## config.mk

```make
export PLATFORM = asap7
export DESIGN_NAME = drap_shiftr_seq_flat
export DESIGN_NICKNAME = d
export VERILOG_FILES = /design/src/rtl/drap_shiftr_seq_if.sv /design/src/rtl/drap_shiftr_seq.sv /design/src/flat_wrapper.sv
export SDC_FILE = /design/constraint.sdc
export NUM_CORES = 1
export LEC_CHECK = 0
export BUFFER_PORTS_ARGS = -buffer_cell BUFx4_ASAP7_75t_R
export CORE_UTILIZATION = 50
export CORNER = TC
export CTS_CLUSTER_SIZE = 40
export DETAILED_ROUTE_END_ITERATION = 6
export PLACE_DENSITY = 0.85
export SLEW_MARGIN = 40
export SYNTH_ARGS = -nofsm -noshare
export SYNTH_HDL_FRONTEND = slang
export SYNTH_SLANG_ARGS = --single-unit
```

## constraint.sdc

```tcl
# times in ps, capacitances in fF
create_clock -name clk -period 330 [get_ports clk]
set_input_delay 66 -clock clk [delete_from_list [all_inputs] [get_ports clk]]
set_output_delay 66 -clock clk [all_outputs]
set_load 2 [all_outputs]
```

## src/rtl/drap_shiftr_seq_if.sv

```systemverilog
// Start/done handshake bundle between the control unit and the multi-cycle right shifter.
interface drap_shiftr_seq_if #(
  parameter int unsigned WIDTH = 32,
  parameter int unsigned SHW   = 5
);
  logic             start;
  logic             arith;
  logic [WIDTH-1:0] din;
  logic [SHW-1:0]   shamt;
  logic             busy;
  logic             done;
  logic [WIDTH-1:0] dout;

  modport master (
    output start, arith, din, shamt,
    input  busy, done, dout
  );

  modport slave (
    input  start, arith, din, shamt,
    output busy, done, dout
  );
endinterface

```

## src/rtl/drap_shiftr_seq.sv

```systemverilog
// Multi-cycle SRL/SRA: shifts a latched operand right one bit per clock,
// pulsing done with the result after shamt+1 cycles.
module drap_shiftr_seq #(
  parameter int unsigned WIDTH = 32,
  parameter int unsigned SHW   = 5
) (
  input logic               clk,
  input logic               rst_n,
  drap_shiftr_seq_if.slave  bus
);

  typedef enum logic {
    IDLE  = 1'b0,
    SHIFT = 1'b1
  } state_t;

  state_t           state_q, state_d;
  logic [WIDTH-1:0] sreg_q, sreg_d;
  logic [SHW-1:0]   cnt_q, cnt_d;
  logic             mode_q, mode_d;
  logic             busy_q, busy_d;
  logic             done_q, done_d;
  logic [WIDTH-1:0] dout_q, dout_d;
  logic             fill_c;

  // Sign fill comes from the current MSB, which every step preserves in SRA mode
  assign fill_c = mode_q & sreg_q[WIDTH-1];

  always_ff @(posedge clk or negedge rst_n) begin
    if (!rst_n) begin
      state_q <= IDLE;
      sreg_q  <= '0;
      cnt_q   <= '0;
      mode_q  <= 1'b0;
      busy_q  <= 1'b0;
      done_q  <= 1'b0;
      dout_q  <= '0;
    end else begin
      state_q <= state_d;
      sreg_q  <= sreg_d;
      cnt_q   <= cnt_d;
      mode_q  <= mode_d;
      busy_q  <= busy_d;
      done_q  <= done_d;
      dout_q  <= dout_d;
    end
  end

  // Next-state and next-output logic; done defaults low so it lasts one cycle
  always_comb begin
    state_d = state_q;
    sreg_d  = sreg_q;
    cnt_d   = cnt_q;
    mode_d  = mode_q;
    busy_d  = busy_q;
    done_d  = 1'b0;
    dout_d  = dout_q;
    unique case (state_q)
      IDLE: begin
        if (bus.start) begin
          sreg_d  = bus.din;
          cnt_d   = bus.shamt;
          mode_d  = bus.arith;
          busy_d  = 1'b1;
          state_d = SHIFT;
        end
      end
      SHIFT: begin
        if (cnt_q != '0) begin
          sreg_d = {fill_c, sreg_q[WIDTH-1:1]};
          cnt_d  = cnt_q - SHW'(1);
        end else begin
          dout_d  = sreg_q;
          done_d  = 1'b1;
          busy_d  = 1'b0;
          state_d = IDLE;
        end
      end
      default: state_d = IDLE;
    endcase
  end

  assign bus.busy = busy_q;
  assign bus.done = done_q;
  assign bus.dout = dout_q;

endmodule
```

## src/flat_wrapper.sv

```systemverilog
// flat-port wrapper written by rule: the top's interface ports become plain ports
module drap_shiftr_seq_flat 
#(
  parameter int unsigned WIDTH = 32,
  parameter int unsigned SHW   = 5
)
  (clk, rst_n, bus_start, bus_arith, bus_din, bus_shamt, bus_busy, bus_done, bus_dout);
  drap_shiftr_seq_if #(.WIDTH(WIDTH), .SHW(SHW)) bus_i ();
  input logic clk;
  input logic rst_n;
  input wire logic [$bits(bus_i.start)-1:0] bus_start;
  input wire logic [$bits(bus_i.arith)-1:0] bus_arith;
  input wire logic [$bits(bus_i.din)-1:0] bus_din;
  input wire logic [$bits(bus_i.shamt)-1:0] bus_shamt;
  output wire logic [$bits(bus_i.busy)-1:0] bus_busy;
  output wire logic [$bits(bus_i.done)-1:0] bus_done;
  output wire logic [$bits(bus_i.dout)-1:0] bus_dout;
  assign bus_i.start = bus_start;
  assign bus_i.arith = bus_arith;
  assign bus_i.din = bus_din;
  assign bus_i.shamt = bus_shamt;
  assign bus_busy = bus_i.busy;
  assign bus_done = bus_i.done;
  assign bus_dout = bus_i.dout;
  drap_shiftr_seq #(.WIDTH(WIDTH), .SHW(SHW)) u_core (.clk(clk), .rst_n(rst_n), .bus(bus_i));
endmodule
```

Word level (Yosys, flattened, before mapping)
Cells that the tools add are included.

Register bits after elaboration: 73. Latch bits: 0. Memory bits (writable): 0. Bits in read-only memories: 0. Output and inout bits: 34. Memories kept: 0.

Add/sub/neg operators: 1. Multipliers: 0. Divide/modulo/power cells: 0. $lt $le $gt $ge: 0. Equality and inequality tests: 3. Shifts and indexed selects: 0. Muxes and demuxes: 14. Bitwise gates (word level): 3. Reduce and logical (&&, ||, !) cells: 5.

Operators by type and width (number): two-way mux 32 bit (2); case mux 32 bit (2 select lines) (1); two-way mux 5 bit (2); case mux 5 bit (2 select lines) (1); AND reduction 2 bit (4); two-way mux 1 bit (6); != test 2 bit (second input constant) (3); nonzero test 5 bit (1); subtractor 5 x 1 -> 5 bit (second input constant) (1); case mux 1 bit (2 select lines) (2); inverter 1 bit (2); bitwise AND 1 bit (1).

Depth between registers and ports, before layout
Gate-level depths: netlist of the first run.

Depth after elaboration: 3. Depth in mapped cells: 7. Gate-level depth less buffers: 5.

Worst setup path after synthesis of the first run
OpenSTA, ideal clock, no wires.

Kind: register to register. From: register u_core.cnt_q[0]. To: register u_core.dout_q[10], in the netlist u_core.bus.dout[10]. Arrival: 236.7 ps. Path slack: 74.4 ps. Stages on the path, launching flop included: 8. Path buffers: 2. Period minus slack after synthesis: 255.6 ps. Path through: DFFASRHQNx1 -> AND4x2 -> NAND3x2 -> INVx2 -> BUFx6f -> BUFx6f -> NAND2x1 -> OA21x2.

Cells in the longest elaborated chain, start to end: 3.

Ends and longest elaborated chain: start, declared (RTL line drap_shiftr_seq.sv:19) `logic [SHW-1:0] cnt_q, cnt_d;`; start signal, assigned (RTL line drap_shiftr_seq.sv:41) `cnt_q <= cnt_d;`; nonzero test 5 bit (RTL line drap_shiftr_seq.sv:69) `if (cnt_q != '0) begin`; inverter 1 bit (no source line); AND reduction 2 bit (no source line); end signal, assigned (RTL line drap_shiftr_seq.sv:45) `dout_q <= dout_d;`; end, declared (RTL line drap_shiftr_seq.sv:23) `logic [WIDTH-1:0] dout_q, dout_d;`.

No other way between the ends. A chain may end at the register's enable or synchronous reset.

Worst setup path in the final report of the first run
From: register u_core.cnt_q[0]. To: register u_core.dout_q[12], in the netlist u_core.bus.dout[12].

Same word-level chain as after synthesis.

==> results of run 1 <==
## cells by family (layout without fill, tap and decap cells)
| group | after synthesis | in the layout | synth area share (%) |
|---|---|---|---|
| AO/OA/AOI/OAI | 143 | 143 | 28.1 |
| flip-flops | 73 | 73 | 51.3 |
| buffers and inverters | 66 | 139 | 7.46 |
| AND/OR/NAND/NOR | 78 | 78 | 13.1 |
| other | 1 | 73 | 0.0811 |
## power groups by stage
stage,registers (W),clock network (W),logic [W]
after floorplan,0.000544,0,0.000535
after global placement,0.000554,0,0.000673
after detailed placement,0.000558,0,0.000686
after CTS,0.000548,0.000146,0.000688
after global routing,0.000557,0.000153,0.000718
final,0.000548,0.000145,0.000685
## synthesized netlist by cell type
| library cell | number | area, um^2 |
|---|---|---|
| INVx1 | 39 | 1.71 |
| AO21x1 | 68 | 5.95 |
| AND3x1 | 1 | 0.0875 |
| AND4x2 | 1 | 0.117 |
| AO22x1 | 1 | 0.131 |
| OAI22x1 | 32 | 4.67 |
| OAI21x1 | 2 | 0.233 |
| NOR2x1 | 34 | 2.97 |
| OA21x2 | 36 | 3.67 |
| OA211x2 | 2 | 0.233 |
| BUFx3 | 8 | 0.700 |
| AO221x1 | 1 | 0.146 |
| BUFx2 | 13 | 0.948 |
| NAND2x1 | 35 | 3.06 |
| TIEHIx1 | 1 | 0.0437 |
| BUFx4f | 1 | 0.117 |
| OR2x2 | 1 | 0.0875 |
| INVx2 | 2 | 0.117 |
| AND2x2 | 4 | 0.350 |
| DFFASRHQNx1 | 73 | 27.7 |
| OR3x1 | 1 | 0.0875 |
| BUFx6f | 3 | 0.437 |
| NAND3x2 | 1 | 0.292 |
| AOI21x1 | 1 | 0.117 |
## placed cells by master, fill, tap and decap left out, drive strengths merged
cell,instances
AOI21,1
AND4,1
OR2,1
AO22,1
NOR2,34
OR3,1
OAI21,2
TIEHI,73
AND3,1
OA21,36
INV,47
AND2,4
BUF,92
AO221,1
DFFASRHQN,73
NAND2,35
NAND3,1
OA211,2
AO21,68
OAI22,32
## routing by layer
layer  routed length (um)  track usage, %  part of all wire, %
M2                    329            18.0                   33
M3                    502            16.7                   50
M4                    113            2.42                   11
M5                     50            3.48                  5.0
M6                      0               0                    0
M7                      0               0                    0
## per-stage QoR
stage,utilization (%),hold WS (ps),setup slack [ps],area (um^2)
finish,63.1,22.1,35.9,66.8
global route,63.1,15.4,21.3,66.8
CTS,63.1,19.7,42.7,66.8
detailed placement,61.9,61.1,50.1,65.5
global placement,61.9,61.3,57.1,65.5
floorplan,-,44.8,74.4,57.1
## state kept, by name (all words and copies together) (netlist names)
name	flops
u_core.bus.dout	32
u_core.sreg_q	32
u_core.cnt_q	5
u_core.bus.busy	1
u_core.bus.done	1
u_core.mode_q	1
u_core.state_q	1
## critical path, delay by kind of cell (launching register included)
kind	cells	cell delay, ps
AO/OA/AOI/OAI	1	40
buffers and inverters	2	59
flip-flops	1	83
AND/OR/NAND/NOR	2	77
## worst max-delay path by stage
stage | endpoint | slack (ps) | depth (start not counted)
floorplan | u_core.bus.dout[10] | 74 | 7
global placement | u_core.bus.dout[15] | 57 | 5
detailed placement | u_core.bus.dout[12] | 50 | 5
CTS | u_core.bus.dout[12] | 43 | 5
global route | u_core.bus.dout[18] | 21 | 5
finish | u_core.bus.dout[12] | 36 | 5
## area by class of cell
type                       instances  area, um^2
sequential                        73        27.7
inverter                          41        1.82
fill                             566        39.0
clock buffer                      10       0.831
clock inverter                     6       0.510
timing repair buffer              82        8.37
tie                               73        3.19
multi-input combinational        221        22.2
tap                               76        2.22
==> results.ini, run 1 <==
[pwr]
seqPwrFrac_pct = 39.8
p_switching_w = 0.000538
power.internal_w = 0.000840
switching_share_pct = 39.0
p_leak_nw = 44.7
pwr-share-clk_pct = 10.5
p_comb_share_pct = 49.7
design_power_total_w = 0.00138
power.density_nw_per_um2 = 20600
peakVddDrop_v = 0.00756

[worst_setup_path]
end_kind = flip-flop
crit_path_start_kind = flip-flop
critPathKind = flip-flop to flip-flop
required_ps = 378
slowest_stage = DFFASRHQNx1
cpPeakStageDelay_ps = 83
rr_endpoint = u_core.bus.dout[12]
rr_worst_depth = 5
startpoint = u_core.cnt_q[0]
crit_path_max_fanout = 65
rrSetupSlack_ps = 36
r2r-start = u_core.cnt_q[0]
path_cells = AND4x2, NAND3x2, INVx2, BUFx6f, OA21x2
critical_path_arrival_ps = 342

[min_path]
whs_path_depth = 2
min-delay-start = bus_arith
worstHoldEndpoint = u_core.mode_q
hp-class = primary input to flip-flop

[clocking]
clk_latency_ps = 66
post-cts-setup-buffers = 0
cts_max_level = 3
cts_hold_buf = 0
clk_pin_slew_ps = 38
cts_buffers = 9
cts_resized = 0
cts_tree = built
clock-sinks = 73
cts_root_buf = BUFx2
clockBufferDepth = 2

[routing]
drtIter0Drc = 160
detail-route-antenna-nets = 0
vias = 3769
routed_via_density = 6.48
wl_per_cell_um = 1.71
drt_first_pass_iters = 2
wirelength_um = 995
drc = 0

[global_routing]
grt_pass1_vias = 3557
grt_max_degree = 74
grt_overflow = 0
grtUsageTotal_pct = 8.21
grt_pass1_wl_um = 1630

[placement]
place_inst = 566
dpl.hpwl_um = 705
numPortBuffers = 74
routabilityCongestion = 0.504

[finish]
syn_to_final_growth_pct = 23.9
antenna_cells = 0
stdcell_count = 582
drive_gt1_share_pct = 28.7
nNetsFinal = 542

[run_status]
status = completed

[timing]
finalCriticalPeriod_ps = 294
skew_ps = 6.45
drv_slew = 0
period_share_pct = 89.1
clock.fmax_mhz = 3400
finalSetupViolCount = 0
rsz0062_at_grt = false
hold_viol = 0
worstMarginPinSlew_ps = 179
slew_headroom_pct = 44.1
tns_ps = 0

[floorplan]
die_w_um = 12.4
io_pins = 75
coreArea_um2 = 106
rows = 38
die_y_um = 12.4
start_util_pct = 51.0
fp.dieArea_um2 = 153

[logic_synthesis]
syn_avg_cell_area_um2 = 0.149
synth-seq-cells = 73
ys_seq_area_share_pct = 51.3
ys_types = 24
syn_inst = 361
synth_area_um2 = 53.9
ys_warn_count = 1

[flow_run]
drv_cap = 0

(Power assumes the default switching activity.)
==> inputs of run 2 (changes only) <==
--- a/config.mk
+++ b/config.mk
@@ -5,12 +5,12 @@
 export SDC_FILE = /design/constraint.sdc
 export NUM_CORES = 1
 export LEC_CHECK = 0
-export BUFFER_PORTS_ARGS = -buffer_cell BUFx4_ASAP7_75t_R
 export CORE_UTILIZATION = 50
 export CORNER = TC
 export CTS_CLUSTER_SIZE = 40
 export DETAILED_ROUTE_END_ITERATION = 6
-export PLACE_DENSITY = 0.85
+export DONT_BUFFER_PORTS = 1
+export PLACE_DENSITY = 0.79
 export SLEW_MARGIN = 40
 export SYNTH_ARGS = -nofsm -noshare
 export SYNTH_HDL_FRONTEND = slang
==> run 2 against run 1 <==
Flip-flop and latch count did not move; core utilization down 7.0 points; first-iteration DRC count down 33%; non-clock buffer count down 71; combinational power shrank 18%; clock power is 4% lower; routed wire length is 5.9% lower; hold slack lost 5.6 ps; sequential power about the same; clock skew decreased by 0.73 ps; register-to-register slack lost 2 ps; global-route usage down 0.56 points; critical endpoint is now u_core.sreg_q[31].
==> results.ini, run 2 (same netlist as run 1, synthesis figures left out) <==
[worst_setup_path]
critPathKind = flip-flop to flip-flop
rr_worst_depth = 5  ; unchanged
crit_path_start_kind = flip-flop
r2r-start = u_core.cnt_q[1]
critical_path_arrival_ps = 342  ; about the same
rrSetupSlack_ps = 34  ; -2 ps
required_ps = 376  ; -2 ps
rr_endpoint = u_core.sreg_q[31]
crit_path_max_fanout = 19  ; -71%
end_kind = flip-flop

[timing]
drv_slew = 0  ; unchanged
period_share_pct = 89.8  ; +0.70 points
rsz0062_at_grt = false
worstMarginPinSlew_ps = 144  ; -35.2 ps
hold_viol = 0  ; unchanged
tns_ps = 0  ; unchanged
skew_ps = 5.72  ; -0.727 ps
slew_headroom_pct = 55.1  ; +11 points
finalCriticalPeriod_ps = 296  ; +2.30 ps
clock.fmax_mhz = 3370  ; -0.78%
finalSetupViolCount = 0  ; unchanged

[routing]
wl_per_cell_um = 1.84  ; +7.6%
topRoutingLayerUsed = M5
wirelength_um = 936  ; -5.9%
vias = 3426  ; -9.1%
wl_m3_um = 435  ; -13%
routed_via_density = 6.73  ; +3.9%
drt_first_pass_iters = 4  ; +2
drc = 0  ; unchanged
detail-route-antenna-nets = 0  ; unchanged
drtIter0Drc = 107  ; -33%
m2_length_um = 330  ; +0.30%
wl_m4_um = 97  ; -14%

[placement]
dpl.hpwl_um = 644  ; -8.7%
routabilityCongestion = 0.516  ; +2.2%
numPortBuffers = 0  ; -100%
place_inst = 490  ; -13%

[clocking]
clk_pin_slew_ps = 33  ; -5 ps
clock-sinks = 73  ; unchanged
clk_latency_ps = 64  ; -2 ps
clockBufferDepth = 2  ; unchanged
cts_root_buf = BUFx2
cts_max_level = 3  ; unchanged
cts_buffers = 9  ; unchanged
cts_tree = built

[finish]
drive_gt1_share_pct = 16.9  ; -12 points
fillCellCount = 582  ; +2.8%
antenna_cells = 0  ; unchanged
layout_common_cells = 73 x DFFASRHQNx1, 73 x TIEHIx1, 67 x AO21x1
syn_to_final_growth_pct = 10.2
fin_util_pct = 56.2  ; -7.0 points
regArea_um2 = 27.7  ; unchanged
nNetsFinal = 471  ; -13%
multiInputGateArea_um2 = 22.2  ; about the same
stdcell_count = 509  ; -13%

[floorplan]
start_util_pct = 51.0  ; unchanged
rows = 38  ; unchanged
fp.dieArea_um2 = 153  ; unchanged
die_y_um = 12.4  ; unchanged
io_pins = 75  ; unchanged
coreArea_um2 = 106  ; unchanged
die_w_um = 12.4  ; unchanged

[min_path]
hp-class = primary input to flip-flop
whs_path_depth = 2  ; unchanged
min-delay-start = bus_arith
worstHoldEndpoint = u_core.mode_q

[flow_run]
drv_cap = 0  ; unchanged

[global_routing]
grt_pass1_vias = 3074  ; -14%
grtUsageTotal_pct = 7.65  ; -0.56 points
grt_pass1_wl_um = 1480  ; -9.3%
grt_max_degree = 74  ; unchanged
grt_overflow = 0  ; unchanged

[pwr]
design_power_total_w = 0.00125  ; -9.4%
p_leak_nw = 36.0  ; -19%
peakVddDrop_v = 0.00766  ; +1.4%
power.density_nw_per_um2 = 21000  ; +1.8%

[run_status]
status = completed

## run 2: area by class of cell
type / count / area share [%]
clock buffer: 14 / 2.06
tap: 76 / 3.73
sequential: 73 / 46.5
multi-input combinational: 221 / 37.4
inverter: 41 / 3.07
timing repair buffer: 11 / 1.86
tie: 73 / 5.37
## run 2: report_power, final
part | total (W) | internal, W | leakage (nW) | switching [W]
Combinational | 0.000562 | 0.000262 | 22.3 | 0.000299
Sequential | 0.000548 | 0.000433 | 12.4 | 0.000115
Clock | 0.000139 | 0.0000563 | 1.30 | 0.0000825
## run 2: worst max-delay path by stage
stage | to | cells past startpoint | startpoint | slack, ps
5_1_grt | u_core.sreg_q[31] | 5 | u_core.cnt_q[1] | 27
2_1_floorplan | u_core.bus.dout[10] | 7 | u_core.cnt_q[0] | 74
6_report | u_core.sreg_q[31] | 5 | u_core.cnt_q[1] | 34
4_1_cts | u_core.sreg_q[31] | 5 | u_core.cnt_q[1] | 38
3_5_place_dp | u_core.sreg_q[31] | 5 | u_core.cnt_q[0] | 38
3_3_place_gp | u_core.sreg_q[31] | 5 | u_core.cnt_q[0] | 46
## run 2: layer usage
layer / vias up / GRT usage, %
M4: 55 / 2.76
M3: 218 / 14.0
M1: 1266 / -
M5: 0 / 4.38
M7: - / 0
M2: 1887 / 17.1
M6: 0 / 0
## run 2: worst max-delay path: stages, from the launching register on
cell         delay, ps
DFFASRHQNx1         79
AND4x2              56
NAND3x2             16
BUFx3               41
NAND2x1             42
AO221x1             36
## run 2: what timing repair did
action	4_1_cts	5_1_grt
hold buffers	3	2
hold endpoints to repair	75	16
setup buffers	0	0
## run 2: per-stage QoR
step                setup WS [ps]  instance area [um^2]  hold WS [ps]
floorplan                    74.4                  57.1          44.8
global placement             45.8                  57.8          46.7
detailed placement           38.1                  57.8          46.6
CTS                          37.6                  59.3          2.22
global route                 26.8                  59.5          9.81
finish                       33.6                  59.5          16.6
==> inputs of run 3 (changes only) <==
--- a/config.mk
+++ b/config.mk
@@ -10,7 +10,8 @@
 export CTS_CLUSTER_SIZE = 40
 export DETAILED_ROUTE_END_ITERATION = 6
 export DONT_BUFFER_PORTS = 1
-export PLACE_DENSITY = 0.79
+export MAX_ROUTING_LAYER = M5
+export PLACE_DENSITY_LB_ADDON = 0.25
 export SLEW_MARGIN = 40
 export SYNTH_ARGS = -nofsm -noshare
 export SYNTH_HDL_FRONTEND = slang
==> run 3 against run 2 <==
Global-route usage up 2.6 points; clock skew up 0.27 ps; sequential power about the same; combinational power up 0.9%; sequential share of layout area down 0.35 points; register-to-register slack better by 7 ps; core utilization up 0.43 points; hold slack worse by 11 ps; via count down 0.85%; first-iteration DRC count up 6.5%; routed wire length up 1.1%; total power up 2.3%; critical path type unchanged.
==> results.ini, run 3 (same netlist as run 1, synthesis figures left out) <==
[run_status]
status = completed

[global_routing]
grt_overflow = 0  ; unchanged
grt_pass1_wl_um = 1520  ; +2.8%
grt_max_degree = 74  ; unchanged
grtUsageTotal_pct = 10.3  ; +2.6 points
grt_pass1_vias = 3105  ; +1.0%

[floorplan]
die_w_um = 12.4  ; unchanged
start_util_pct = 51.0  ; unchanged
rows = 38  ; unchanged
coreArea_um2 = 106  ; unchanged
fp.dieArea_um2 = 153  ; unchanged
io_pins = 75  ; unchanged
die_y_um = 12.4  ; unchanged

[routing]
detail-route-antenna-nets = 0  ; unchanged
wl_per_cell_um = 1.85  ; +0.67%
drtIter0Drc = 114  ; +6.5%
drc = 0  ; unchanged
routed_via_density = 6.65  ; -1.2%
drt_first_pass_iters = 3  ; -1
vias = 3397  ; -0.85%
wirelength_um = 946  ; +1.1%

[clocking]
clockBufferDepth = 2  ; unchanged
clk_pin_slew_ps = 35  ; +2 ps
cts_max_level = 3  ; unchanged
clk_latency_ps = 64  ; about the same
cts_buffers = 9  ; unchanged
clock-sinks = 73  ; unchanged
cts_root_buf = BUFx2
cts_tree = built

[timing]
finalSetupViolCount = 0  ; unchanged
hold_viol = 0  ; unchanged
drv_slew = 0  ; unchanged
tns_ps = 0  ; unchanged
rsz0062_at_grt = false
slew_headroom_pct = 62.6  ; +7.6 points
fin_ws_ps = 40.8  ; +7.20 ps
finalCriticalPeriod_ps = 289  ; -7.20 ps
clock.fmax_mhz = 3460  ; +2.5%
period_share_pct = 87.6  ; -2.2 points
skew_ps = 5.99  ; +0.267 ps
worstMarginPinSlew_ps = 120  ; -24.3 ps

[finish]
syn_to_final_growth_pct = 11.1
drive_gt1_share_pct = 17.2  ; +0.38 points
fillCellCount = 561  ; -3.6%
layout_common_cells = 73 x DFFASRHQNx1, 73 x TIEHIx1, 67 x AO21x1
nNetsFinal = 471  ; unchanged
fin_area_um2 = 59.9  ; +0.76%
stdcell_count = 511  ; +0.39%
multiInputGateArea_um2 = 22.2  ; unchanged
regArea_um2 = 27.7  ; unchanged
antenna_cells = 0  ; unchanged

[pwr]
design_power_total_w = 0.00128  ; +2.3%
peakVddDrop_v = 0.00699  ; -8.7%
p_leak_nw = 36.8  ; +2.1%
power.density_nw_per_um2 = 21300  ; +1.5%

[worst_setup_path]
slowest_stage = DFFASRHQNx1
cpPeakStageDelay_ps = 79  ; about the same
r2r-start = u_core.cnt_q[1]
rr_worst_depth = 5  ; unchanged
cp_top_family = simple AND/OR/NAND/NOR gates
crit_buf_inv = 1  ; unchanged
crit_path_start_kind = flip-flop
critPathKind = flip-flop to flip-flop
path_cells = AND4x2, NAND3x2, BUFx6f, NAND2x1, AO221x1
crit_path_max_fanout = 35  ; +16
rr_endpoint = u_core.sreg_q[31]
required_ps = 378  ; +2 ps
rrSetupSlack_ps = 41  ; +7 ps
end_kind = flip-flop
critical_path_arrival_ps = 337  ; -6 ps

[placement]
dpl.hpwl_um = 632  ; -1.8%
numPortBuffers = 0  ; unchanged
placedInstanceArea_um2 = 57.9  ; +0.25%
routabilityCongestion = 0.557  ; +8.0%
place_inst = 491  ; +0.20%
place_worst_setup_slack_ps = 47.8  ; +9.64 ps

[flow_run]
drv_cap = 0  ; unchanged

[min_path]
hp-class = primary input to async pin

[run 3: cell count changes in the layout (fill, tap and decap cells not counted)]
cell / before / now
BUFx8: 3 / 4
INVx3: 0 / 1
BUFx6f: 2 / 3
BUFx2: 16 / 14
BUFx10: 0 / 1
[run 3: worst max-delay path by stage]
stage,from,to,slack [ps],cells past startpoint
6_report,u_core.cnt_q[1],u_core.sreg_q[31],41,5
5_1_grt,u_core.cnt_q[1],u_core.bus.dout[7],33,5
4_1_cts,u_core.cnt_q[1],u_core.sreg_q[31],42,5
3_5_place_dp,u_core.cnt_q[1],u_core.sreg_q[31],48,5
3_3_place_gp,u_core.cnt_q[1],u_core.sreg_q[31],52,5
2_1_floorplan,u_core.cnt_q[0],u_core.bus.dout[10],74,7
[run 3: stage by stage]
stage               utilization, %  hold WS [ps]
finish                        56.6          5.39
floorplan                        -          44.8
CTS                           56.5         0.663
global placement              54.7          46.8
detailed placement            54.7          46.4
global route                  56.6          1.38
[run 3: cell type report]
cell class	count	area share, %
Sequential cell	73	46.2
Clock inverter	1	0.122
Tap cell	76	3.70
Timing Repair Buffer	11	1.97
Tie cell	73	5.33
Inverter	41	3.04
Multi-Input combinational cell	221	37.1
Clock buffer	15	2.56
[run 3: power breakdown]
group          leakage, nW  internal (W)  switching [W]
clock                 1.85     0.0000772      0.0000871
sequential            12.4      0.000433       0.000113
combinational         22.5      0.000266       0.000301
total                 36.8      0.000775       0.000501
[run 3: layer usage]
metal  wire (um)  vias up  share of wire, %  global-route usage (%)
M7             0        -                 0                       -
M6             0        0                 0                       -
M5            61        0               6.4                    3.62
M4            95       54                10                    3.24
M3           430      200                45                    14.2
M2           358     1875                38                    18.2
M1             -     1268                 -                       -
[run 3: timing repair]
item                      4_1_cts  5_1_grt
hold buffers                    3        1
setup buffers                   0        0
hold endpoints to repair       75        1
